This run uses the ASAP7 PDK with modified .lib files. The gates' delay, capacitance and power values were changed, so the results differ from those of the original ASAP7. The other PDK files (.lef, .gds, wire RC) are unchanged.

**src/rtl/glb_fifo_arbiter_if.sv**
```systemverilog
// Bundle of the FIFO request/grant lines and the GLB access port seen by glb_fifo_arbiter.
// The arbiter uses the slave modport; the request side uses master.
interface glb_fifo_arbiter_if #(
    parameter int NUM_IFMAP = 32,
    parameter int NUM_IPSUM = 32,
    parameter int NUM_OPSUM = 32,
    parameter int IDX_W     = 5
);
    logic                 arb_en_i;
    logic [NUM_IFMAP-1:0] ifmap_req_i;
    logic [NUM_IPSUM-1:0] ipsum_req_i;
    logic [NUM_OPSUM-1:0] opsum_req_i;
    logic [NUM_IFMAP-1:0] ifmap_gnt_o;
    logic [NUM_IPSUM-1:0] ipsum_gnt_o;
    logic [NUM_OPSUM-1:0] opsum_gnt_o;
    logic                 glb_ready_i;
    logic                 glb_en_o;
    logic                 glb_we_o;
    logic [1:0]           glb_class_o;
    logic [IDX_W-1:0]     glb_idx_o;
    logic [NUM_IFMAP-1:0] ifmap_rvalid_o;
    logic [NUM_IPSUM-1:0] ipsum_rvalid_o;
    logic                 busy_o;

    modport master (
        output arb_en_i, ifmap_req_i, ipsum_req_i, opsum_req_i, glb_ready_i,
        input  ifmap_gnt_o, ipsum_gnt_o, opsum_gnt_o, glb_en_o, glb_we_o,
        input  glb_class_o, glb_idx_o, ifmap_rvalid_o, ipsum_rvalid_o, busy_o
    );

    modport slave (
        input  arb_en_i, ifmap_req_i, ipsum_req_i, opsum_req_i, glb_ready_i,
        output ifmap_gnt_o, ipsum_gnt_o, opsum_gnt_o, glb_en_o, glb_we_o,
        output glb_class_o, glb_idx_o, ifmap_rvalid_o, ipsum_rvalid_o, busy_o
    );
endinterface

```
**src/rtl/glb_fifo_arbiter.sv**
```systemverilog
// Single-port GLB arbiter: class priority with starvation boost, round-robin per class,
// and fixed-latency routing of read-return valids back to the requesting FIFO.
module glb_fifo_arbiter #(
    parameter int NUM_IFMAP    = 32,
    parameter int NUM_IPSUM    = 32,
    parameter int NUM_OPSUM    = 32,
    parameter int RD_LAT       = 2,
    parameter int STARVE_LIMIT = 8,
    parameter int IDX_W        = 5
) (
    input  logic               clk,
    input  logic               rst_n,
    glb_fifo_arbiter_if.slave  bus
);
    localparam int MAXN_A = (NUM_IFMAP > NUM_IPSUM) ? NUM_IFMAP : NUM_IPSUM;
    localparam int MAXN   = (MAXN_A > NUM_OPSUM) ? MAXN_A : NUM_OPSUM;
    localparam int CNT_W  = $clog2(STARVE_LIMIT + 1);
    // Final latency stage is the rvalid register itself, so only RD_LAT-1 tuple stages.
    localparam int PD     = (RD_LAT > 1) ? RD_LAT - 1 : 1;
    localparam logic [1:0] C_IFMAP = 2'd0;
    localparam logic [1:0] C_IPSUM = 2'd1;
    localparam logic [1:0] C_OPSUM = 2'd2;
    localparam logic [CNT_W-1:0] CNT_MAX = CNT_W'(STARVE_LIMIT);

    function automatic logic [IDX_W-1:0] rr_pick(input logic [MAXN-1:0] req, input int n,
                                                 input logic [IDX_W-1:0] last);
        logic [IDX_W-1:0] pick;
        logic             found;
        int               cand;
        pick  = '0;
        found = 1'b0;
        for (int k = 1; k <= MAXN; k++) begin
            cand = (32'(last) + k) % n;
            if (k <= n && !found && req[cand]) begin
                pick  = cand[IDX_W-1:0];
                found = 1'b1;
            end else begin
                found = found;
            end
        end
        return pick;
    endfunction

    function automatic logic [CNT_W-1:0] cnt_next(input logic [CNT_W-1:0] cnt, input logic en,
                                                  input logic can, input logic has_req,
                                                  input logic granted);
        if (!en)                return cnt;
        else if (!has_req)      return '0;
        else if (!can)          return cnt;
        else if (granted)       return '0;
        else if (cnt == CNT_MAX) return cnt;
        else                    return cnt + CNT_W'(1);
    endfunction

    logic                 w_any_if, w_any_ip, w_any_op, w_can_issue;
    logic                 w_boost_if, w_boost_ip, w_boost_op, w_rd_grant;
    logic [1:0]           w_sel;
    logic [MAXN-1:0]      w_req_if, w_req_ip, w_req_op;
    logic [IDX_W-1:0]     w_pick_if, w_pick_ip, w_pick_op, w_pick, w_idx;
    logic [NUM_IFMAP-1:0] w_gnt_if, w_ifmap_rv_nxt;
    logic [NUM_IPSUM-1:0] w_gnt_ip, w_ipsum_rv_nxt;
    logic [NUM_OPSUM-1:0] w_gnt_op;
    logic                 w_tail_v;
    logic [1:0]           w_tail_c;
    logic [IDX_W-1:0]     w_tail_i;

    logic [CNT_W-1:0]     r_cnt_if, r_cnt_ip, r_cnt_op;
    logic [IDX_W-1:0]     r_last_if, r_last_ip, r_last_op;
    logic [PD-1:0]        r_pv;
    logic [1:0]           r_pc [PD];
    logic [IDX_W-1:0]     r_pi [PD];
    logic [NUM_IFMAP-1:0] r_ifmap_rv;
    logic [NUM_IPSUM-1:0] r_ipsum_rv;

    assign w_any_if    = |bus.ifmap_req_i;
    assign w_any_ip    = |bus.ipsum_req_i;
    assign w_any_op    = |bus.opsum_req_i;
    assign w_can_issue = bus.arb_en_i & bus.glb_ready_i & (w_any_if | w_any_ip | w_any_op);
    assign w_boost_if  = w_any_if & (r_cnt_if == CNT_MAX);
    assign w_boost_ip  = w_any_ip & (r_cnt_ip == CNT_MAX);
    assign w_boost_op  = w_any_op & (r_cnt_op == CNT_MAX);
    assign w_rd_grant  = w_can_issue & (w_sel != C_OPSUM);

    // Round-robin candidate per class, request vectors widened to a common width.
    always_comb begin
        w_req_if = '0;
        w_req_ip = '0;
        w_req_op = '0;
        w_req_if[NUM_IFMAP-1:0] = bus.ifmap_req_i;
        w_req_ip[NUM_IPSUM-1:0] = bus.ipsum_req_i;
        w_req_op[NUM_OPSUM-1:0] = bus.opsum_req_i;
        w_pick_if = rr_pick(w_req_if, NUM_IFMAP, r_last_if);
        w_pick_ip = rr_pick(w_req_ip, NUM_IPSUM, r_last_ip);
        w_pick_op = rr_pick(w_req_op, NUM_OPSUM, r_last_op);
    end

    // Class select: boosted classes (ifmap > ipsum > opsum) beat normal order (opsum > ipsum > ifmap).
    always_comb begin
        w_sel = C_IFMAP;
        if (w_boost_if)      w_sel = C_IFMAP;
        else if (w_boost_ip) w_sel = C_IPSUM;
        else if (w_boost_op) w_sel = C_OPSUM;
        else if (w_any_op)   w_sel = C_OPSUM;
        else if (w_any_ip)   w_sel = C_IPSUM;
        else                 w_sel = C_IFMAP;
    end

    // Grant decode and GLB strobe for the selected class.
    always_comb begin
        w_gnt_if = '0;
        w_gnt_ip = '0;
        w_gnt_op = '0;
        case (w_sel)
            C_IFMAP: w_pick = w_pick_if;
            C_IPSUM: w_pick = w_pick_ip;
            C_OPSUM: w_pick = w_pick_op;
            default: w_pick = '0;
        endcase
        w_idx = w_can_issue ? w_pick : '0;
        if (w_can_issue) begin
            case (w_sel)
                C_IFMAP: w_gnt_if[w_pick] = 1'b1;
                C_IPSUM: w_gnt_ip[w_pick] = 1'b1;
                C_OPSUM: w_gnt_op[w_pick] = 1'b1;
                default: w_gnt_if = '0;
            endcase
        end else begin
            w_gnt_if = '0;
        end
    end

    // Tail of the read-return pipe, decoded into the one-hot rvalid next state.
    always_comb begin
        w_ifmap_rv_nxt = '0;
        w_ipsum_rv_nxt = '0;
        if (RD_LAT == 1) begin
            w_tail_v = w_rd_grant;
            w_tail_c = w_sel;
            w_tail_i = w_idx;
        end else begin
            w_tail_v = r_pv[PD-1];
            w_tail_c = r_pc[PD-1];
            w_tail_i = r_pi[PD-1];
        end
        if (w_tail_v && w_tail_c == C_IFMAP)      w_ifmap_rv_nxt[w_tail_i] = 1'b1;
        else if (w_tail_v && w_tail_c == C_IPSUM) w_ipsum_rv_nxt[w_tail_i] = 1'b1;
        else                                      w_ifmap_rv_nxt = '0;
    end

    // Starvation counters and round-robin pointers.
    always_ff @(posedge clk or negedge rst_n) begin
        if (!rst_n) begin
            r_cnt_if  <= '0;
            r_cnt_ip  <= '0;
            r_cnt_op  <= '0;
            r_last_if <= IDX_W'(NUM_IFMAP - 1);
            r_last_ip <= IDX_W'(NUM_IPSUM - 1);
            r_last_op <= IDX_W'(NUM_OPSUM - 1);
        end else begin
            r_cnt_if <= cnt_next(r_cnt_if, bus.arb_en_i, w_can_issue, w_any_if, w_sel == C_IFMAP);
            r_cnt_ip <= cnt_next(r_cnt_ip, bus.arb_en_i, w_can_issue, w_any_ip, w_sel == C_IPSUM);
            r_cnt_op <= cnt_next(r_cnt_op, bus.arb_en_i, w_can_issue, w_any_op, w_sel == C_OPSUM);
            if (w_can_issue && w_sel == C_IFMAP) r_last_if <= w_pick;
            if (w_can_issue && w_sel == C_IPSUM) r_last_ip <= w_pick;
            if (w_can_issue && w_sel == C_OPSUM) r_last_op <= w_pick;
        end
    end

    // Read-return pipe; advances every cycle and is flushed by reset.
    always_ff @(posedge clk or negedge rst_n) begin
        if (!rst_n) begin
            r_pv <= '0;
            for (int s = 0; s < PD; s++) begin
                r_pc[s] <= 2'd0;
                r_pi[s] <= '0;
            end
            r_ifmap_rv <= '0;
            r_ipsum_rv <= '0;
        end else begin
            r_pv[0] <= w_rd_grant;
            r_pc[0] <= w_sel;
            r_pi[0] <= w_idx;
            for (int s = 1; s < PD; s++) begin
                r_pv[s] <= r_pv[s-1];
                r_pc[s] <= r_pc[s-1];
                r_pi[s] <= r_pi[s-1];
            end
            r_ifmap_rv <= w_ifmap_rv_nxt;
            r_ipsum_rv <= w_ipsum_rv_nxt;
        end
    end

    assign bus.ifmap_gnt_o    = w_gnt_if;
    assign bus.ipsum_gnt_o    = w_gnt_ip;
    assign bus.opsum_gnt_o    = w_gnt_op;
    assign bus.glb_en_o       = w_can_issue;
    assign bus.glb_we_o       = w_can_issue & (w_sel == C_OPSUM);
    assign bus.glb_class_o    = w_can_issue ? w_sel : 2'd0;
    assign bus.glb_idx_o      = w_idx;
    assign bus.ifmap_rvalid_o = r_ifmap_rv;
    assign bus.ipsum_rvalid_o = r_ipsum_rv;
    assign bus.busy_o         = w_any_if | w_any_ip | w_any_op | |r_ifmap_rv | |r_ipsum_rv |
                                ((RD_LAT > 1) && (|r_pv));
endmodule
```
**src/flat_wrapper.sv**
```systemverilog
// flat-port wrapper written by rule: the top's interface ports become plain ports
module glb_fifo_arbiter_flat 
#(
    parameter int NUM_IFMAP    = 32,
    parameter int NUM_IPSUM    = 32,
    parameter int NUM_OPSUM    = 32,
    parameter int RD_LAT       = 2,
    parameter int STARVE_LIMIT = 8,
    parameter int IDX_W        = 5
)
  (clk, rst_n, bus_arb_en_i, bus_ifmap_req_i, bus_ipsum_req_i, bus_opsum_req_i, bus_glb_ready_i, bus_ifmap_gnt_o, bus_ipsum_gnt_o, bus_opsum_gnt_o, bus_glb_en_o, bus_glb_we_o, bus_glb_class_o, bus_glb_idx_o, bus_ifmap_rvalid_o, bus_ipsum_rvalid_o, bus_busy_o);
  glb_fifo_arbiter_if #(.NUM_IFMAP(NUM_IFMAP), .NUM_IPSUM(NUM_IPSUM), .NUM_OPSUM(NUM_OPSUM), .IDX_W(IDX_W)) bus_i ();
  input  logic clk;
  input  logic rst_n;
  input wire logic [$bits(bus_i.arb_en_i)-1:0] bus_arb_en_i;
  input wire logic [$bits(bus_i.ifmap_req_i)-1:0] bus_ifmap_req_i;
  input wire logic [$bits(bus_i.ipsum_req_i)-1:0] bus_ipsum_req_i;
  input wire logic [$bits(bus_i.opsum_req_i)-1:0] bus_opsum_req_i;
  input wire logic [$bits(bus_i.glb_ready_i)-1:0] bus_glb_ready_i;
  output wire logic [$bits(bus_i.ifmap_gnt_o)-1:0] bus_ifmap_gnt_o;
  output wire logic [$bits(bus_i.ipsum_gnt_o)-1:0] bus_ipsum_gnt_o;
  output wire logic [$bits(bus_i.opsum_gnt_o)-1:0] bus_opsum_gnt_o;
  output wire logic [$bits(bus_i.glb_en_o)-1:0] bus_glb_en_o;
  output wire logic [$bits(bus_i.glb_we_o)-1:0] bus_glb_we_o;
  output wire logic [$bits(bus_i.glb_class_o)-1:0] bus_glb_class_o;
  output wire logic [$bits(bus_i.glb_idx_o)-1:0] bus_glb_idx_o;
  output wire logic [$bits(bus_i.ifmap_rvalid_o)-1:0] bus_ifmap_rvalid_o;
  output wire logic [$bits(bus_i.ipsum_rvalid_o)-1:0] bus_ipsum_rvalid_o;
  output wire logic [$bits(bus_i.busy_o)-1:0] bus_busy_o;
  assign bus_i.arb_en_i = bus_arb_en_i;
  assign bus_i.ifmap_req_i = bus_ifmap_req_i;
  assign bus_i.ipsum_req_i = bus_ipsum_req_i;
  assign bus_i.opsum_req_i = bus_opsum_req_i;
  assign bus_i.glb_ready_i = bus_glb_ready_i;
  assign bus_ifmap_gnt_o = bus_i.ifmap_gnt_o;
  assign bus_ipsum_gnt_o = bus_i.ipsum_gnt_o;
  assign bus_opsum_gnt_o = bus_i.opsum_gnt_o;
  assign bus_glb_en_o = bus_i.glb_en_o;
  assign bus_glb_we_o = bus_i.glb_we_o;
  assign bus_glb_class_o = bus_i.glb_class_o;
  assign bus_glb_idx_o = bus_i.glb_idx_o;
  assign bus_ifmap_rvalid_o = bus_i.ifmap_rvalid_o;
  assign bus_ipsum_rvalid_o = bus_i.ipsum_rvalid_o;
  assign bus_busy_o = bus_i.busy_o;
  glb_fifo_arbiter #(.NUM_IFMAP(NUM_IFMAP), .NUM_IPSUM(NUM_IPSUM), .NUM_OPSUM(NUM_OPSUM), .RD_LAT(RD_LAT), .STARVE_LIMIT(STARVE_LIMIT), .IDX_W(IDX_W)) u_core (.clk(clk), .rst_n(rst_n), .bus(bus_i));
endmodule
```
**config.mk**
```make
export PLATFORM = asap7
export DESIGN_NAME = glb_fifo_arbiter_flat
export DESIGN_NICKNAME = d
export VERILOG_FILES = /design/src/rtl/glb_fifo_arbiter_if.sv /design/src/rtl/glb_fifo_arbiter.sv /design/src/flat_wrapper.sv
export SDC_FILE = /design/constraint.sdc
export NUM_CORES = 1
export LEC_CHECK = 0
export ABC_CLOCK_PERIOD_IN_PS = 1180
export BUFFER_PORTS_ARGS = -buffer_cell BUFx2_ASAP7_75t_R
export CORE_MARGIN = 1
export CORE_UTILIZATION = 40
export CORNER = TC
export DETAILED_ROUTE_END_ITERATION = 12
export GPL_TIMING_DRIVEN = 0
export HOLD_SLACK_MARGIN = 2.0
export MAX_ROUTING_LAYER = M5
export REMOVE_ABC_BUFFERS = 1
export SETUP_SLACK_MARGIN = 40.0
export SLEW_MARGIN = 20
export SYNTH_ARGS = -nofsm -noshare
export SYNTH_HDL_FRONTEND = slang
export SYNTH_SLANG_ARGS = --single-unit
export TC_NLDM_LIB_FILES = /design/modified/asap7sc7p5t_AO_RVT_TT_nldm_211120.lib /design/modified/asap7sc7p5t_INVBUF_RVT_TT_nldm_220122.lib /design/modified/asap7sc7p5t_OA_RVT_TT_nldm_211120.lib /design/modified/asap7sc7p5t_SIMPLE_RVT_TT_nldm_211120.lib /design/modified/asap7sc7p5t_SEQ_RVT_TT_nldm_220123.lib
export TNS_END_PERCENT = 20
```
**constraint.sdc**
```tcl
# times in ps, capacitances in fF
create_clock -name clk -period 1180 [get_ports clk]
set_input_delay 236 -clock clk [delete_from_list [all_inputs] [get_ports clk]]
set_output_delay 236 -clock clk [all_outputs]
set_load 3 [all_outputs]
```
**asap7_excerpts/config.mk**
```make
# From asap7/config.mk (excerpt)
# A value set with ?= is a default, which the design's own settings replace.
export DONT_USE_CELLS          = *x1p*_ASAP7* *xp*_ASAP7*
export DONT_USE_CELLS          += SDF* ICG*
export IO_PLACER_H             ?= M4
export IO_PLACER_V             ?= M5
export MIN_ROUTING_LAYER       ?= M2
export MIN_CLK_ROUTING_LAYER   ?= M4
export MAX_ROUTING_LAYER       ?= M7
```
**asap7_excerpts/tech.lef**
```lef
# From asap7/lef/asap7_tech_1x_201209.lef (excerpt)
LAYER M1
  TYPE ROUTING ;
  DIRECTION VERTICAL ;
  PITCH 0.036 ;
  WIDTH 0.018 ;
END M1
LAYER M2
  TYPE ROUTING ;
  DIRECTION HORIZONTAL ;
  WIDTH 0.018 ;
  PITCH 0.045 0.036 ;
END M2
LAYER M3
  TYPE ROUTING ;
  DIRECTION VERTICAL ;
  PITCH 0.036 ;
  WIDTH 0.018 ;
END M3
LAYER M4
  TYPE ROUTING ;
  DIRECTION HORIZONTAL ;
  PITCH 0.048 ;
  WIDTH 0.024 ;
END M4
LAYER M5
  TYPE ROUTING ;
  DIRECTION VERTICAL ;
  PITCH 0.048 ;
  WIDTH 0.024 ;
END M5
LAYER M6
  TYPE ROUTING ;
  DIRECTION HORIZONTAL ;
  PITCH 0.064 ;
  WIDTH 0.032 ;
END M6
LAYER M7
  TYPE ROUTING ;
  DIRECTION VERTICAL ;
  PITCH 0.064 ;
  WIDTH 0.032 ;
  TYPE ROUTING ;
  DIRECTION VERTICAL ;
END M7
# From asap7/lef/asap7sc7p5t_28_R_1x_220121a.lef (excerpt)
SITE asap7sc7p5t
  CLASS CORE ;
  SIZE 0.054 BY 0.270 ;
END asap7sc7p5t
```
**asap7_excerpts/setRC.tcl**
```tcl
# From asap7/setRC.tcl (excerpt)
# Resistance in kohm and capacitance in fF, per um of wire. Final timing uses extracted values instead.
set_layer_rc -layer M2 -resistance 4.62311E-02 -capacitance 1.84542E-01
set_layer_rc -layer M3 -resistance 3.63251E-02 -capacitance 1.53955E-01
set_layer_rc -layer M4 -resistance 2.03083E-02 -capacitance 1.89434E-01
set_layer_rc -layer M5 -resistance 1.93005E-02 -capacitance 1.71593E-01
set_layer_rc -layer M6 -resistance 1.18619E-02 -capacitance 1.76146E-01
set_layer_rc -layer M7 -resistance 1.25311E-02 -capacitance 1.47030E-01
set_wire_rc -signal -resistance 3.23151E-02 -capacitance 1.73323E-01
set_wire_rc -clock -resistance 5.13971E-02 -capacitance 1.44549E-01
```
**asap7_excerpts/modified/cells.lib**
```liberty
/* modified .lib (not the original values) */
/* An excerpt, not the whole library; the values are the modified ones that the flow read. It holds,
   for a selection of cell families, the type with the most instances after synthesis (run 1). It
   also covers part of the worst setup path after synthesis (run 1). Delay tables are given for some
   arcs of that path, cut to the rows and columns near its slews and loads. Where several tables fit
   an arc's edges, the slowest sets its delay; tables that set no delay on this path are left out.
   The other tables are samples, cut to their first index points. All files have the units and
   conditions of the first. Other cells, attributes and tables are omitted. */
/* /design/modified/asap7sc7p5t_AO_RVT_TT_nldm_211120.lib (modified) */
library (asap7sc7p5t_AO_RVT_TT_nldm_211120) {
  delay_model : table_lookup;
  capacitive_load_unit (1,ff);
  leakage_power_unit : "1pW";
  time_unit : "1ps";
  voltage_unit : "1V";
  input_threshold_pct_fall : 50;
  input_threshold_pct_rise : 50;
  nom_voltage : 0.7;
  output_threshold_pct_fall : 50;
  output_threshold_pct_rise : 50;
  slew_lower_threshold_pct_fall : 10;
  slew_lower_threshold_pct_rise : 10;
  slew_upper_threshold_pct_fall : 90;
  slew_upper_threshold_pct_rise : 90;
  lu_table_template (delay_template_7x7_x1) {
    variable_1 : input_net_transition;
    variable_2 : total_output_net_capacitance;
  }
  cell (AO21x1_ASAP7_75t_R) {
    area : 0.08748;
    leakage_power () {
      value : 83.7198;
    }
    pin (Y) {
      direction : output;
      function : "(A1 * A2) + (B)";
    }
    pin (A1) {
      direction : input;
      capacitance : 0.650549;
      rise_capacitance : 0.650549;
      fall_capacitance : 0.64055;
    }
    pin (A2) {
      direction : input;
      capacitance : 0.666923;
      rise_capacitance : 0.666923;
      fall_capacitance : 0.666444;
    }
    pin (B) {
      direction : input;
      capacitance : 0.667762;
      rise_capacitance : 0.660477;
      fall_capacitance : 0.667762;
    }
  }
  cell (AO32x1_ASAP7_75t_R) {
    area : 0.11664;
    pin (Y) {
      direction : output;
      function : "(A1 * A2 * A3) + (B1 * B2)";
      timing () {
        related_pin : "B2";
        timing_sense : positive_unate;
        timing_type : combinational;
        when : "(A1 * A2 * !A3 * B1)";
        cell_fall (delay_template_7x7_x1) {
          index_1 ("5, 10, 20");
          index_2 ("0.72, 1.44");
          values ( \
            "26.9229, 30.187", \
            "28.3087, 31.5421", \
            "31.2295, 34.4736" \
          );
        }
      }
    }
    pin (A1) {
      direction : input;
      capacitance : 0.587807;
      rise_capacitance : 0.583258;
      fall_capacitance : 0.587807;
    }
    pin (A2) {
      direction : input;
      capacitance : 0.48774;
      rise_capacitance : 0.48774;
      fall_capacitance : 0.483423;
    }
    pin (A3) {
      direction : input;
      capacitance : 0.544433;
      rise_capacitance : 0.544433;
      fall_capacitance : 0.53943;
    }
    pin (B1) {
      direction : input;
      capacitance : 0.51837;
      rise_capacitance : 0.51837;
      fall_capacitance : 0.518353;
    }
    pin (B2) {
      direction : input;
      capacitance : 0.469326;
      rise_capacitance : 0.469326;
      fall_capacitance : 0.462705;
    }
  }
}
/* /design/modified/asap7sc7p5t_INVBUF_RVT_TT_nldm_220122.lib (modified) */
library (asap7sc7p5t_INVBUF_RVT_TT_nldm_211120) {
  lu_table_template (delay_template_7x7_x1) {
    variable_1 : input_net_transition;
    variable_2 : total_output_net_capacitance;
  }
  cell (BUFx2_ASAP7_75t_R) {
    area : 0.0729;
    leakage_power () {
      value : 150.069;
    }
    pin (Y) {
      direction : output;
      function : "A";
    }
    pin (A) {
      direction : input;
      capacitance : 0.507565;
      rise_capacitance : 0.507565;
      fall_capacitance : 0.507518;
    }
  }
  cell (BUFx6f_ASAP7_75t_R) {
    area : 0.1458;
    pin (Y) {
      direction : output;
      function : "A";
      timing () {
        related_pin : "A";
        timing_sense : positive_unate;
        timing_type : combinational;
        cell_rise (delay_template_7x7_x1) {
          index_1 ("20, 40");
          index_2 ("5.76, 11.52, 23.04");
          values ( \
            "18.591, 22.1534, 28.8226", \
            "22.8402, 26.4417, 33.1442" \
          );
        }
      }
    }
    pin (A) {
      direction : input;
      capacitance : 1.14273;
      rise_capacitance : 1.14161;
      fall_capacitance : 1.14273;
    }
  }
  cell (INVx1_ASAP7_75t_R) {
    area : 0.04374;
    leakage_power () {
      value : 52.6936;
    }
    pin (Y) {
      direction : output;
      function : "!A";
      timing () {
        related_pin : "A";
        timing_sense : negative_unate;
        timing_type : combinational;
        cell_rise (delay_template_7x7_x1) {
          index_1 ("5, 10");
          index_2 ("0.72, 1.44, 2.88");
          values ( \
            "8.77208, 12.4984, 19.7809", \
            "11.0482, 14.7522, 21.9874" \
          );
        }
      }
    }
    pin (A) {
      direction : input;
      capacitance : 0.626127;
      rise_capacitance : 0.626127;
      fall_capacitance : 0.625843;
    }
  }
}
/* /design/modified/asap7sc7p5t_OA_RVT_TT_nldm_211120.lib (modified) */
library (asap7sc7p5t_OA_RVT_TT_nldm_211120) {
  lu_table_template (delay_template_7x7_x1) {
    variable_1 : input_net_transition;
    variable_2 : total_output_net_capacitance;
  }
  power_lut_template (power_template_7x7_x1) {
    variable_1 : input_transition_time;
    variable_2 : total_output_net_capacitance;
  }
  cell (OA211x2_ASAP7_75t_R) {
    area : 0.11664;
    leakage_power () {
      value : 210.733;
    }
    pin (Y) {
      direction : output;
      function : "(A1 * B * C) + (A2 * B * C)";
      internal_power () {
        related_pin : "C";
        when : "(!A1 * A2 * B)";
        rise_power (power_template_7x7_x1) {
          index_1 ("5, 10");
          index_2 ("1.44, 2.88");
          values ( \
            "0.147785, 0.15264", \
            "0.146237, 0.151201" \
          );
        }
      }
    }
    pin (A1) {
      direction : input;
      capacitance : 0.492973;
      rise_capacitance : 0.487954;
      fall_capacitance : 0.492973;
    }
    pin (A2) {
      direction : input;
      capacitance : 0.522077;
      rise_capacitance : 0.521818;
      fall_capacitance : 0.522077;
    }
    pin (B) {
      direction : input;
      capacitance : 0.39775;
      rise_capacitance : 0.39775;
      fall_capacitance : 0.391424;
    }
    pin (C) {
      direction : input;
      capacitance : 0.408499;
      rise_capacitance : 0.408499;
      fall_capacitance : 0.399815;
    }
  }
  cell (OAI21x1_ASAP7_75t_R) {
    area : 0.11664;
    pin (Y) {
      direction : output;
      function : "(!A1 * !A2) + (!B)";
      timing () {
        related_pin : "A2";
        timing_sense : negative_unate;
        timing_type : combinational;
        cell_rise (delay_template_7x7_x1) {
          index_1 ("5, 10, 20");
          index_2 ("0.72, 1.44, 2.88");
          values ( \
            "13.4319, 17.1188, 24.4356", \
            "15.1982, 18.8954, 26.2382", \
            "18.4058, 22.3713, 29.7129" \
          );
        }
      }
    }
    pin (A1) {
      direction : input;
      capacitance : 1.12352;
      rise_capacitance : 1.12352;
      fall_capacitance : 1.10802;
    }
    pin (A2) {
      direction : input;
      capacitance : 0.962022;
      rise_capacitance : 0.962022;
      fall_capacitance : 0.961946;
    }
    pin (B) {
      direction : input;
      capacitance : 1.2632;
      rise_capacitance : 1.26104;
      fall_capacitance : 1.2632;
    }
  }
}
/* /design/modified/asap7sc7p5t_SIMPLE_RVT_TT_nldm_211120.lib (modified) */
library (asap7sc7p5t_SIMPLE_RVT_TT_nldm_211120) {
  lu_table_template (delay_template_7x7_x1) {
    variable_1 : input_net_transition;
    variable_2 : total_output_net_capacitance;
  }
  power_lut_template (power_template_7x7_x1) {
    variable_1 : input_transition_time;
    variable_2 : total_output_net_capacitance;
  }
  cell (AND2x2_ASAP7_75t_R) {
    area : 0.08748;
    leakage_power () {
      value : 154.28;
    }
    pin (Y) {
      direction : output;
      function : "(A * B)";
    }
    pin (A) {
      direction : input;
      capacitance : 0.613824;
      rise_capacitance : 0.613824;
      fall_capacitance : 0.597031;
    }
    pin (B) {
      direction : input;
      capacitance : 0.668429;
      rise_capacitance : 0.668052;
      fall_capacitance : 0.668429;
    }
  }
  cell (AND3x1_ASAP7_75t_R) {
    area : 0.08748;
    pin (Y) {
      direction : output;
      function : "(A * B * C)";
      timing () {
        related_pin : "B";
        timing_sense : positive_unate;
        timing_type : combinational;
        cell_rise (delay_template_7x7_x1) {
          index_1 ("10, 20, 40, 80");
          index_2 ("0.72, 1.44, 2.88");
          values ( \
            "32.2941, 37.3045, 45.951", \
            "35.3249, 40.3067, 48.941", \
            "40.5428, 45.6952, 54.4611", \
            "48.3645, 53.5515, 62.4819" \
          );
        }
      }
    }
    pin (A) {
      direction : input;
      capacitance : 0.748989;
      rise_capacitance : 0.74816;
      fall_capacitance : 0.748989;
    }
    pin (B) {
      direction : input;
      capacitance : 0.702329;
      rise_capacitance : 0.702329;
      fall_capacitance : 0.687198;
    }
    pin (C) {
      direction : input;
      capacitance : 0.701408;
      rise_capacitance : 0.701408;
      fall_capacitance : 0.684882;
    }
  }
  cell (NAND2x1_ASAP7_75t_R) {
    area : 0.08748;
    leakage_power () {
      value : 130.467;
    }
    pin (Y) {
      direction : output;
      function : "(!A) + (!B)";
      timing () {
        related_pin : "B";
        timing_sense : negative_unate;
        timing_type : combinational;
        cell_fall (delay_template_7x7_x1) {
          index_1 ("5, 10");
          index_2 ("0.72, 1.44");
          values ( \
            "8.67466, 11.5175", \
            "10.8312, 13.6651" \
          );
        }
      }
    }
    pin (A) {
      direction : input;
      capacitance : 1.27734;
      rise_capacitance : 1.27734;
      fall_capacitance : 1.23062;
    }
    pin (B) {
      direction : input;
      capacitance : 1.27753;
      rise_capacitance : 1.27561;
      fall_capacitance : 1.27753;
    }
  }
  cell (NOR2x1_ASAP7_75t_R) {
    area : 0.08748;
    leakage_power () {
      value : 98.4754;
    }
    pin (Y) {
      direction : output;
      function : "(!A * !B)";
      timing () {
        related_pin : "A";
        timing_sense : negative_unate;
        timing_type : combinational;
        cell_rise (delay_template_7x7_x1) {
          index_1 ("5, 10");
          index_2 ("0.72, 1.44, 2.88");
          values ( \
            "12.06, 15.7057, 22.8878", \
            "14.0138, 17.6883, 24.9077" \
          );
        }
      }
    }
    pin (A) {
      direction : input;
      capacitance : 1.14155;
      rise_capacitance : 1.09867;
      fall_capacitance : 1.14155;
    }
    pin (B) {
      direction : input;
      capacitance : 1.15959;
      rise_capacitance : 1.15959;
      fall_capacitance : 1.15677;
    }
  }
  cell (OR3x1_ASAP7_75t_R) {
    area : 0.08748;
    leakage_power () {
      value : 98.7865;
    }
    pin (Y) {
      direction : output;
      function : "(A) + (B) + (C)";
      timing () {
        related_pin : "C";
        timing_sense : positive_unate;
        timing_type : combinational;
        cell_fall (delay_template_7x7_x1) {
          index_1 ("10, 20, 40, 80");
          index_2 ("0.72, 1.44, 2.88, 5.76, 11.52");
          values ( \
            "31.1092, 34.9578, 41.3245, 52.3053, 72.78", \
            "33.3439, 37.1871, 43.5275, 54.5442, 75.0188", \
            "37.2899, 41.171, 47.5553, 58.541, 79.0579", \
            "42.9402, 46.9862, 53.5921, 64.7687, 85.401" \
          );
        }
      }
      internal_power () {
        related_pin : "C";
        rise_power (power_template_7x7_x1) {
          index_1 ("5, 10");
          index_2 ("0.72, 1.44");
          values ( \
            "0.0801767, 0.0835312", \
            "0.0772205, 0.0805127" \
          );
        }
      }
    }
    pin (A) {
      direction : input;
      capacitance : 0.66249;
      rise_capacitance : 0.66249;
      fall_capacitance : 0.660141;
    }
    pin (B) {
      direction : input;
      capacitance : 0.619429;
      rise_capacitance : 0.606752;
      fall_capacitance : 0.619429;
    }
    pin (C) {
      direction : input;
      capacitance : 0.61975;
      rise_capacitance : 0.60589;
      fall_capacitance : 0.61975;
    }
  }
  cell (TIEHIx1_ASAP7_75t_R) {
    area : 0.04374;
    leakage_power () {
      value : 0.78915;
    }
    pin (H) {
      direction : output;
      function : "1";
    }
  }
  cell (XNOR2x2_ASAP7_75t_R) {
    area : 0.16038;
    leakage_power () {
      value : 321.69;
    }
    pin (Y) {
      direction : output;
      function : "(A * B) + (!A * !B)";
      timing () {
        related_pin : "A";
        timing_sense : positive_unate;
        timing_type : combinational;
        when : "B";
        cell_rise (delay_template_7x7_x1) {
          index_1 ("5, 10, 20");
          index_2 ("1.44, 2.88, 5.76");
          values ( \
            "34.1865, 39.956, 49.8639", \
            "35.989, 41.7577, 51.6676", \
            "39.4986, 45.2482, 55.1213" \
          );
        }
      }
    }
    pin (A) {
      direction : input;
      capacitance : 1.13801;
      rise_capacitance : 1.13302;
      fall_capacitance : 1.13801;
    }
    pin (B) {
      direction : input;
      capacitance : 1.10021;
      rise_capacitance : 1.10021;
      fall_capacitance : 0.977851;
    }
  }
}
/* /design/modified/asap7sc7p5t_SEQ_RVT_TT_nldm_220123.lib (modified) */
library (asap7sc7p5t_SEQ_RVT_TT_nldm_220123) {
  lu_table_template (delay_template_7x7) {
    variable_1 : input_net_transition;
    variable_2 : total_output_net_capacitance;
  }
  power_lut_template (passive_power_template_7x1) {
    variable_1 : input_transition_time;
  }
  cell (DFFASRHQNx1_ASAP7_75t_R) {
    area : 0.37908;
    leakage_power () {
      value : 210.645;
    }
    pin (QN) {
      direction : output;
      function : "IQN";
      timing () {
        related_pin : "CLK";
        timing_sense : non_unate;
        timing_type : rising_edge;
        cell_rise (delay_template_7x7) {
          index_1 ("5, 10");
          index_2 ("0.72, 1.44");
          values ( \
            "48.7217, 53.649", \
            "50.3602, 55.2858" \
          );
        }
      }
    }
    pin (CLK) {
      direction : input;
      capacitance : 0.583253;
      rise_capacitance : 0.583253;
      fall_capacitance : 0.580981;
      internal_power () {
        when : "(!D * !RESETN * !SETN * !QN)";
        rise_power (passive_power_template_7x1) {
          index_1 ("5, 10");
          values ( \
            "0.213611, 0.211286" \
          );
        }
      }
    }
    pin (D) {
      direction : input;
      capacitance : 0.707716;
      rise_capacitance : 0.707716;
      fall_capacitance : 0.704031;
    }
    pin (RESETN) {
      direction : input;
      capacitance : 0.932135;
      rise_capacitance : 0.932135;
      fall_capacitance : 0.929028;
    }
    pin (SETN) {
      direction : input;
      capacitance : 1.36011;
      rise_capacitance : 1.35732;
      fall_capacitance : 1.36011;
    }
    ff (IQN,IQNN) {
      clear : "!SETN";
      clocked_on : "CLK";
      next_state : "!D";
      preset : "!RESETN";
    }
  }
}
```
(results with the modified .lib)
* Cells and area after synthesis (run 1), for the excerpt's cell types
Instances and area:
- OA211x2 | count 278, area 32.426 um2
- OR3x1 | count 264, area 23.095 um2
- INVx1 | count 228, area 9.973 um2
- NAND2x1 | count 225, area 19.683 um2
- AND2x2 | count 188, area 16.446 um2
- AND3x1 | count 155, area 13.559 um2
- BUFx2 | count 141, area 10.279 um2
- AO21x1 | count 125, area 10.935 um2
- XNOR2x2 | count 96, area 15.396 um2
- DFFASRHQNx1 | count 95, area 36.013 um2
- NOR2x1 | count 65, area 5.686 um2
- OAI21x1 | count 63, area 7.348 um2
- AO32x1 | count 54, area 6.299 um2
- BUFx6f | count 13, area 1.895 um2
- TIEHIx1 | count 1, area 0.044 um2
- types not in the excerpt (44) | count 911, area 116.902 um2
- all cells | count 2902, area 325.980 um2

* Worst setup path after synthesis (run 1), arc by arc
Ideal clock, no wire load.
Launch: path type input-to-output, arrival at the input port 236.0 ps
Arcs:
- NAND2x1 | pins B->Y, edge in and out rise->fall, slew at the input 0.0 ps, load 1.35 fF, arc delay 9.0 ps
- OA211x2 | pins B->Y, edge in and out fall->fall, slew at the input 19.8 ps, load 2.49 fF, arc delay 55.9 ps
- OR3x1 | pins C->Y, edge in and out fall->fall, slew at the input 25.0 ps, load 0.39 fF, arc delay 32.6 ps
- OA211x2 | pins B->Y, edge in and out fall->fall, slew at the input 11.2 ps, load 1.24 fF, arc delay 47.7 ps
- OR3x1 | pins C->Y, edge in and out fall->fall, slew at the input 19.4 ps, load 5.13 fF, arc delay 52.0 ps
- AND5x2 | pins C->Y, edge in and out fall->fall, slew at the input 43.2 ps, load 4.72 fF, arc delay 59.8 ps
- AND4x2 | pins A->Y, edge in and out fall->fall, slew at the input 29.2 ps, load 3.69 fF, arc delay 38.9 ps
- AND3x4 | pins B->Y, edge in and out fall->fall, slew at the input 22.9 ps, load 5.07 fF, arc delay 46.4 ps
- BUFx4f | pins A->Y, edge in and out fall->fall, slew at the input 21.1 ps, load 7.26 fF, arc delay 23.2 ps
- AO32x1 | pins B2->Y, edge in and out fall->fall, slew at the input 14.2 ps, load 0.52 fF, arc delay 28.7 ps
- OR5x1 | pins D->Y, edge in and out fall->fall, slew at the input 10.0 ps, load 0.96 fF, arc delay 50.7 ps
- OAI21x1 | pins A2->Y, edge in and out fall->rise, slew at the input 19.3 ps, load 0.70 fF, arc delay 18.1 ps
- AND3x1 | pins B->Y, edge in and out rise->rise, slew at the input 28.1 ps, load 1.14 fF, arc delay 40.4 ps
- BUFx6f | pins A->Y, edge in and out rise->rise, slew at the input 22.3 ps, load 9.49 fF, arc delay 21.4 ps
- AND3x4 | pins C->Y, edge in and out rise->rise, slew at the input 15.4 ps, load 5.17 fF, arc delay 45.1 ps
- BUFx6f | pins A->Y, edge in and out rise->rise, slew at the input 26.9 ps, load 7.06 fF, arc delay 20.9 ps
- AND4x2 | pins D->Y, edge in and out rise->rise, slew at the input 12.6 ps, load 3.00 fF, arc delay 56.6 ps
At the end point: arrival time 883.3 ps, required time 944.0 ps, slack 60.7 ps

(results with the modified .lib)
==> results of run 1 <==
[sequential cells by signal, indices dropped and copies added (netlist names)]
register and flops:
u_core.r_pi 5, u_core.r_cnt_if 4, u_core.r_cnt_ip 4, u_core.r_last_op 5
u_core.r_last_if 5, u_core.r_pv 1, u_core.bus.ifmap_rvalid_o 32, u_core.bus.ipsum_rvalid_o 32
u_core.r_pc 2, u_core.r_last_ip 5
[through the flow]
stage                     setup WS, ps  cells
after floorplan                   -616   2788
after global placement            -935   3320
after detailed placement          -328   3417
after CTS                         7.18   3677
after global routing             -16.1   3728
final                            -12.9   3728
[what timing repair did]
item | CTS | global route
resized for setup | 149 | 74
pin swaps | 152 | 118
gates cloned | 12 | 2
endpoints found under the setup margin | 111 | 101
setup buffers | 232 | 49
[worst max-delay path by stage]
stage | cells past startpoint | endpoint | startpoint | slack [ps]
6_report | 20 | bus_ipsum_gnt_o[19] | bus_ifmap_req_i[5] | -13
5_1_grt | 29 | bus_opsum_gnt_o[22] | u_core.r_last_ip[1] | -16
4_1_cts | 22 | bus_ifmap_gnt_o[22] | u_core.r_last_if[0] | 7
3_5_place_dp | 15 | bus_ipsum_gnt_o[11] | u_core.r_last_if[4] | -328
3_3_place_gp | 15 | bus_ifmap_gnt_o[25] | u_core.r_last_if[1] | -935
2_1_floorplan | 13 | bus_ifmap_gnt_o[12] | u_core.r_last_if[0] | -616
[cells by family (layout without fill, tap and decap cells)]
kind of cell              Yosys count  after routing  share of synthesized area
and+or+nand+nor                  1371           1376                      0.412
xor gates and xnor gates          106            106                     0.0522
buffers and inverters             440            900                     0.0895
DFF                                95             95                      0.110
AOI/OAI and AO/OA                 889            893                      0.336
other                               1             95                   0.000134
[layout make-up]
cell class / instances / area [sq um] / share of cell area
clock buffer: 10 / 1.78 / 0.00451
clock inverter: 6 / 0.919 / 0.00233
inverter: 232 / 10.5 / 0.0266
multi-input combinational: 2375 / 267 / 0.677
sequential: 95 / 36.0 / 0.0913
tap: 263 / 7.67 / 0.0194
tie: 95 / 4.16 / 0.0105
timing repair buffer: 652 / 66.5 / 0.169
[per-layer routing]
layer	global-route usage	vias to the layer above	part of all wire
M3	0.306	3455	0.49
M2	0.330	18800	0.34
M1	-	12200	-
M5	0.0294	0	0.038
M4	0.0328	438	0.13
M6	-	0	0
M7	-	-	0
[Yosys cell counts, types with 85 or more instances]
cell	count
OA211x2	278
OR3x1	264
INVx1	228
NAND2x1	225
AND2x2	188
AND3x1	155
BUFx2	141
AO21x1	125
AND4x1	119
OA21x2	117
XNOR2x2	96
DFFASRHQNx1	95
AND4x2	85
[worst register-to-register path, delay by kind of cell, from the launching register on]
family,cells,stage delay [ps]
DFF,1,69
and+or+nand+nor,6,240
buffers and inverters,17,286
xor gates and xnor gates,1,43
AOI/OAI and AO/OA,7,234
==> flow_summary.yaml, run 1 <==
synth:
  ys_types: 59
  ys_seq_elements: 95
  synth_seq_area_share: 0.110
  synthArstFlopShare: 1.00
  netlist_area_sq_um: 326
  synth_largest_area_cell: "DFFASRHQNx1"
  yosysTopAreaCellShare: 0.110
  yosys-top-cells-area: "DFFASRHQNx1, OA211x2, OR3x1"
  syn_inst: 2902
  ys.warnings.count: 1
  synth-main-ff-cell: "DFFASRHQNx1"
  postSynthAreaPerCell_sq_um: 0.112
global_route:
  grt_overflow_total: 0
  grtUsageTotal: 0.188
  grt_pass1_vias: 29300
  grt_start_max_net_pins: 44
  grt_pass1_wl_um: 17100
clock_network:
  cts.clk_slew.worst_paths_ps: 18
  clk_latency_ps: 48
  cts_sinks: 95
  cts_tree: "built"
  htree_num_levels: 3
  cts_hold_buf: 0
  clockRootBuffer: "BUFx8"
  cts_buffers: 9
  clk_path_buf_depth: 2
detailed_routing:
  drt_iter0_drc: 1188
  vias: 34900
  m4_wirelength_um: 1590
  vias_per_cell: 9.35
  route.detailed.drc: 0
  m3_length_um: 5900
  avgRoutedWirePerCell_um: 3.21
  drt-m2-wl_um: 4010
  drt-pass1-iter-count: 7
  wirelength_um: 12000
  ant_nets: 0
worst_hold_path:
  min_to: "u_core.r_cnt_ip[3]"
  hold_depth: 2
  worstHoldStart: "u_core.r_cnt_ip[3]"
  hold_path.class: "reg2reg"
timing:
  fin_ws_ps: -12.9
  tightest_slew_ps: 174
  holdWs_ps: 78.3
  fin_tns_setup_ps: -201
  fin_worst_skew_ps: 4.16
  setup_viol: 52
  clock.fmax_mhz: 838
  maxSlewViolCount: 0
  finalCriticalPeriod_ps: 1193
  fin_crit_sh: 1.01
  hold_viol: 0
  slew_headroom: 0.457
  grt_setup_unrepaired: "true"
worst_setup_path:
  crit_arrival_ps: 957
  crit_required_ps: 944
  worst-r2r-cell-count: 31
  worst_r2r_endpoint: "u_core.r_last_if[1]"
  timing_worst_setup_path_type: "in2out"
  max_stage_delay_ps: 61
  crit_buf_inv: 6
  cp_cell_sequence: "BUFx2 > NAND2x1 > OA211x2 > OR3x1 > OA211x2 > OR3x1 > AND3x4 > BUFx3 > AND3x2 > AND2x4 > BUFx3 > AO222x2 > AO221x1 > OR4x1 > OA31x2 > NOR3x1 > BUFx6f > BUFx6f > AND4x2 > BUFx2"
  slowest_stage: "OA211x2"
  r2r-start: "u_core.r_last_ip[1]"
  r2r_slack_ps: 303
  cp_max_fo: 11
  critPathLaunchType: "input pin"
  path_delay_family: "simple AND/OR/NAND/NOR gates"
  worst_setup_path_end_kind: "primary output"
flow_run:
  drv_cap: 0
floorplanning:
  die-area_sq_um: 933
  num_rows: 105
  io-pin-count: 270
  start_util: 0.403
  core_sq_um: 808
  die_x_um: 30.5
  chipHeight_um: 30.5
place:
  place_area_sq_um: 354
  portBuffers: 269
  dp_hpwl_um: 9020
  gp_congestion: 0.817
run_status:
  outcome: "finished with violations"
  failed_checks: "setup timing"
cells_and_area:
  diodes: 0
  fillers: 4141
  stdcell_area_sq_um: 394
  drive_gt1_frac: 0.506
  final_common_cell: "BUFx3"
  final_cell_mix: "BUFx3, OA211x2, OR3x1, INVx1, NAND2x1"
  syn_to_final_growth_pct: 21.0
  postLayoutCoreUtil: 0.488
  final_nets: 3560
Power of run 1 is not shown: default switching activity piles up to over one toggle a cycle in this logic, so the estimate is an artifact.
==> run 2: changes to the inputs <==
CORE_UTILIZATION = 60   (was 40)
PLACE_DENSITY = 0.83   (was not set)
(results with the modified .lib)
==> run 2 against run 1 <==
The flow now finishes without violations. Via count increased by 5.0%. Non-clock buffer count increased by 64. Global-route usage increased by 7.0 points. Register-to-register slack improved by 11 ps. Critical path depth unchanged. Worst setup slack improved by 13 ps. Die area decreased by 31%. Cell count decreased by 0.72%. Final area increased by 2.0%. Critical endpoint is now bus_opsum_gnt_o[28].
==> flow_summary.yaml, run 2 (synthesis results as in run 1) <==
run_status:
  outcome: "complete, no violations"
timing:
  clock.fmax_mhz: 848
  slew_headroom: 0.431
  tightest_slew_ps: 182
  finalCriticalPeriod_ps: 1179
  fin_crit_sh: 1.00
  hold_viol: 0
  fin_worst_skew_ps: 5.44
  maxSlewViolCount: 0
  setup_viol: 0
  grt_setup_unrepaired: "true"
  fin_tns_setup_ps: 0
worst_setup_path:
  worst_setup_path_end_kind: "primary output"
  cp_cell_sequence: "BUFx2 > INVx2 > OA211x2 > BUFx3 > OR3x1 > AO33x2 > OR3x1 > AND5x2 > AND4x2 > AND3x4 > BUFx4f > AO21x1 > OR4x1 > OR4x1 > AND3x4 > BUFx6f > NOR3x2 > BUFx6f > AND4x2 > BUFx3"
  crit_required_ps: 944
  r2r_slack_ps: 314
  crit_buf_inv: 7
  slowest_stage: "OA211x2"
  crit_end: "bus_opsum_gnt_o[28]"
  max_stage_delay_ps: 52
  crit_arrival_ps: 943
  timing_worst_setup_path_type: "in2out"
  r2r-start: "u_core.r_last_ip[1]"
  crit_start: "bus_ipsum_req_i[7]"
  worst_r2r_endpoint: "u_core.r_last_op[4]"
  worst-r2r-cell-count: 28
  path_delay_family: "simple AND/OR/NAND/NOR gates"
  critPathLaunchType: "input pin"
  cp_max_fo: 7
  cp.depth: 20
cells_and_area:
  drive_gt1_frac: 0.534
  fillers: 2302
  final_common_cell: "BUFx3"
  final_cell_mix: "BUFx3, OA211x2, OR3x1, INVx1, AND2x2"
  syn_to_final_growth_pct: 23.5
  final_nets: 3624
  stdcell_area_sq_um: 402
  diodes: 0
clock_network:
  cts.clk_slew.worst_paths_ps: 22
  clockRootBuffer: "BUFx8"
  cts_sinks: 95
  cts_tree: "built"
  clk_latency_ps: 50
  htree_num_levels: 3
  cts_buffers: 9
  clk_path_buf_depth: 2
  cts_hold_buf: 0
floorplanning:
  io-pin-count: 270
  chipHeight_um: 25.3
  die-area_sq_um: 640
  start_util: 0.603
  core_sq_um: 540
  die_x_um: 25.3
  num_rows: 86
detailed_routing:
  vias_per_cell: 9.89
  drt-pass1-iter-count: 5
  ant_nets: 0
  avgRoutedWirePerCell_um: 3.27
  wirelength_um: 12100
  route.detailed.drc: 0
  drt_iter0_drc: 1146
  vias: 36600
global_route:
  grt_start_max_net_pins: 42
  grtUsageTotal: 0.258
  grt_pass1_wl_um: 16400
  grt_overflow_total: 0
  grt_pass1_vias: 30300
worst_hold_path:
  worstHoldStart: "u_core.r_last_ip[0]"
  hold_path.class: "reg2reg"
place:
  gp_congestion: 0.760
  portBuffers: 269
  dp_hpwl_um: 8190
  place_area_sq_um: 351
flow_run:
  drv_cap: 0
[run 2: timing repair]
action / 4_1_cts / 5_1_grt
pin swaps: 180 / 253
endpoints found under the setup margin: 105 / 99
cloned: 10 / 7
resized for setup: 136 / 212
setup buffers: 221 / 123
[run 2: worst min path at each step]
stage                               end  slack [ps]  cells past startpoint
global route        u_core.r_last_ip[0]          79                      2
global placement     u_core.r_cnt_ip[3]          76                      2
detailed placement   u_core.r_cnt_ip[3]          77                      2
floorplan            u_core.r_cnt_ip[3]          75                      2
CTS                 u_core.r_last_ip[0]          75                      2
finish              u_core.r_last_ip[0]          77                      2
[run 2: routing by layer]
| metal | vias up | wire, um | global-route usage | share of wire |
|---|---|---|---|---|
| M1 | 12300 | - | - | - |
| M2 | 18600 | 3170 | 0.412 | 0.26 |
| M3 | 4847 | 5960 | 0.423 | 0.49 |
| M4 | 886 | 2240 | 0.0722 | 0.19 |
| M5 | 0 | 701 | 0.0526 | 0.058 |
| M6 | 0 | 0 | - | 0 |
| M7 | - | 0 | - | 0 |
[run 2: worst register-to-register path: cells and delay by family, from the launching register on]
family,cells,stage delay (ps)
AOI/OAI and AO/OA,3,110
buffers and inverters,14,286
and+or+nand+nor,11,383
DFF,1,69
[run 2: cell type report]
type / instances / area, sq um / share of cell area
well taps: 172 / 5.02 / 0.0125
repair buffers: 716 / 73.2 / 0.182
tie cells: 95 / 4.16 / 0.0103
inverters: 232 / 10.8 / 0.0267
clock buffers: 9 / 1.57 / 0.00391
flip-flops and latches: 95 / 36.0 / 0.0895
multi-input cells: 2375 / 270 / 0.671
clock inverters: 7 / 1.56 / 0.00388
[run 2: stage by stage]
step | instances | hold WS (ps) | util | setup WS, ps
after floorplan | 2788 | 74.5 | - | -616
after global placement | 3229 | 76.4 | 0.621 | -856
after detailed placement | 3324 | 77.3 | 0.650 | -285
after CTS | 3571 | 74.8 | 0.709 | 31.9
after global routing | 3701 | 78.7 | 0.745 | 5.30
final | 3701 | 77.3 | 0.745 | 0.532
Power of run 2 is left out for the same reason.
==> run 3: changes to the inputs <==
ABC_AREA = 1   (was not set)
(results with the modified .lib)
==> run 3 against run 2 <==
The flow now finishes with violations (setup timing). Count of clock-buffer cells in the layout is the same. Utilization rose by 1.4 points. Clock skew is 0.69 ps lower. Register-to-register slack worse by 220 ps. Critical path depth rose by 12. Global-route usage down 0.72 points.
==> flow_summary.yaml, run 3 <==
worst_setup_path:
  slowest_stage: "DFFASRHQNx1"
  critPathLaunchType: "flop"
  path_delay_family: "simple AND/OR/NAND/NOR gates"
  cp_max_fo: 15
  crit_required_ps: 944
  max_stage_delay_ps: 70
  cp_common_cell: "OR4x1"
  crit_arrival_ps: 1161
  worst_setup_path_end_kind: "primary output"
  timing_worst_setup_path_type: "reg2out"
  crit_buf_inv: 9
clock_network:
  cts_sinks: 95
  cts_buffers: 9
  htree_num_levels: 3
  clk_path_buf_depth: 2
  cts_hold_buf: 0
  cts_tree: "built"
  clk_latency_ps: 49
  cts.clk_slew.worst_paths_ps: 21
  clockRootBuffer: "BUFx8"
detailed_routing:
  vias_per_cell: 8.71
  route.detailed.drc: 0
  avgRoutedWirePerCell_um: 2.90
  drt_iter0_drc: 787
  ant_nets: 0
  vias: 32200
  wirelength_um: 10700
  drt-pass1-iter-count: 5
timing:
  tightest_slew_ps: 191
  hold_viol: 0
  fin_ws_ps: -217
  maxSlewViolCount: 0
  setup_viol: 101
  fin_tns_setup_ps: -20266
  fin_worst_skew_ps: 4.75
  slew_headroom: 0.402
  fin_crit_sh: 1.18
  clock.fmax_mhz: 716
  grt_setup_unrepaired: "true"
  finalCriticalPeriod_ps: 1397
flow_run:
  drv_cap: 0
floorplanning:
  chipHeight_um: 24.3
  start_util: 0.606
  core_sq_um: 493
  die-area_sq_um: 591
  num_rows: 82
  die_x_um: 24.3
  io-pin-count: 270
synth:
  syn_inst: 2934
  synth_comb_area_leader: "simple AND/OR/NAND/NOR gates"
  postSynthAreaPerCell_sq_um: 0.102
  synth-main-ff-cell: "DFFASRHQNx1"
  ys_seq_elements: 95
  synthArstFlopShare: 1.00
  synthSimpleGateAreaFrac: 0.430
  netlist_area_sq_um: 298
  synth_largest_area_cell: "DFFASRHQNx1"
  synth_adder_area_share: 0
  synth_compound_area_frac: 0.310
  synth_common_cells: "INVx1, AO21x1, NOR2x1, NAND2x1, AOI21x1"
  synth_seq_area_share: 0.121
  ys_types: 43
  ys.warnings.count: 1
  yosysMostFrequentCell: "INVx1"
  yosys-top-cells-area: "DFFASRHQNx1, AO21x1, NOR2x1"
  yosysTopAreaCellShare: 0.121
  synth-xor-area-share: 0.0236
global_route:
  grt_pass1_vias: 27800
  grt_pass1_wl_um: 14500
  grtUsageTotal: 0.250
  grt_start_max_net_pins: 51
  grt_overflow_total: 0
place:
  dp_hpwl_um: 7000
  gp_congestion: 0.837
  portBuffers: 269
  dp.cells: 3384
cells_and_area:
  syn_to_final_growth_pct: 25.2
  final_nets: 3632
  drive_gt1_frac: 0.313
  final_common_cell: "INVx1"
  fin_cells: 3701
  final_cell_mix: "INVx1, BUFx3, AO21x1, NOR2x1, NAND2x1"
  diodes: 0
  postLayoutCoreUtil: 0.758
worst_hold_path:
  hold_path.class: "reg2reg"
run_status:
  failed_checks: "setup timing"
  outcome: "finished with violations"
==> run 3: worst reg2reg max path: cells and delay by family, from the launching register on <==
family / cells / stage delay, ps
buffers and inverters: 8 / 199
AOI/OAI and AO/OA: 8 / 214
DFF: 1 / 64
and+or+nand+nor: 14 / 597
==> run 3: per-stage QoR <==
step                      worst slack (ps)  hold slack, ps  cell area (sq um)
after floorplan                      -1006            77.0                291
after global placement               -1297            79.0                315
after detailed placement              -638            80.6                328
after CTS                             -187            80.2                361
after global routing                  -223            89.4                374
final                                 -217            86.9                374
==> run 3: repair_timing <==
| item | 4_1_cts | 5_1_grt |
|---|---|---|
| gates cloned | 11 | 1 |
| pin swaps | 205 | 143 |
| resized for setup | 349 | 81 |
| hold endpoints to repair | 0 | 0 |
| endpoints found under the setup margin | 121 | 101 |
| setup buffers | 200 | 89 |
==> run 3: final cells by class <==
cell class,count,area [sq um]
multi-input combinational,2183,235
fill,1946,119
timing repair buffer,630,65.8
sequential,95,36.0
inverter,517,24.9
tap,164,4.78
tie,95,4.16
clock buffer,9,1.57
clock inverter,7,1.27
timing repair inverter,1,0.117
==> run 3: final timing paths <==
path                                                end                 from  slack [ps]  cells after the start
max                                  bus_ifmap_gnt_o[7]  u_core.r_last_op[1]        -217                     32
min reg2reg                          u_core.r_cnt_ip[3]   u_core.r_cnt_ip[3]          87                      2
max reg2reg                         u_core.r_last_op[3]  u_core.r_last_op[0]          91                     30
min in group asynchronous  u_core.bus.ipsum_rvalid_o[2]                rst_n         179                      1
min                                  u_core.r_cnt_ip[3]   u_core.r_cnt_ip[3]          87                      2
max in group asynchronous           u_core.r_last_op[3]                rst_n         871                      3
==> run 3: cell families (layout without fill, tap and decap cells) <==
group	after synthesis	after routing
AO/OA/AOI/OAI	808	812
XOR/XNOR	44	44
buffers and inverters	661	1164
flip-flops	95	95
other	1	95
AND/OR/NAND/NOR	1325	1327
==> run 3: metal layers <==
layer | share of wire | GRT usage | routed length [um] | vias to the layer above
M1 | - | - | - | 11000
M2 | 0.26 | 0.387 | 2750 | 16300
M3 | 0.50 | 0.409 | 5340 | 4105
M4 | 0.18 | 0.0661 | 1880 | 809
M5 | 0.069 | 0.0735 | 741 | 0
M6 | 0 | - | 0 | 0
M7 | 0 | - | 0 | -
Power of run 3 is left out for the same reason.
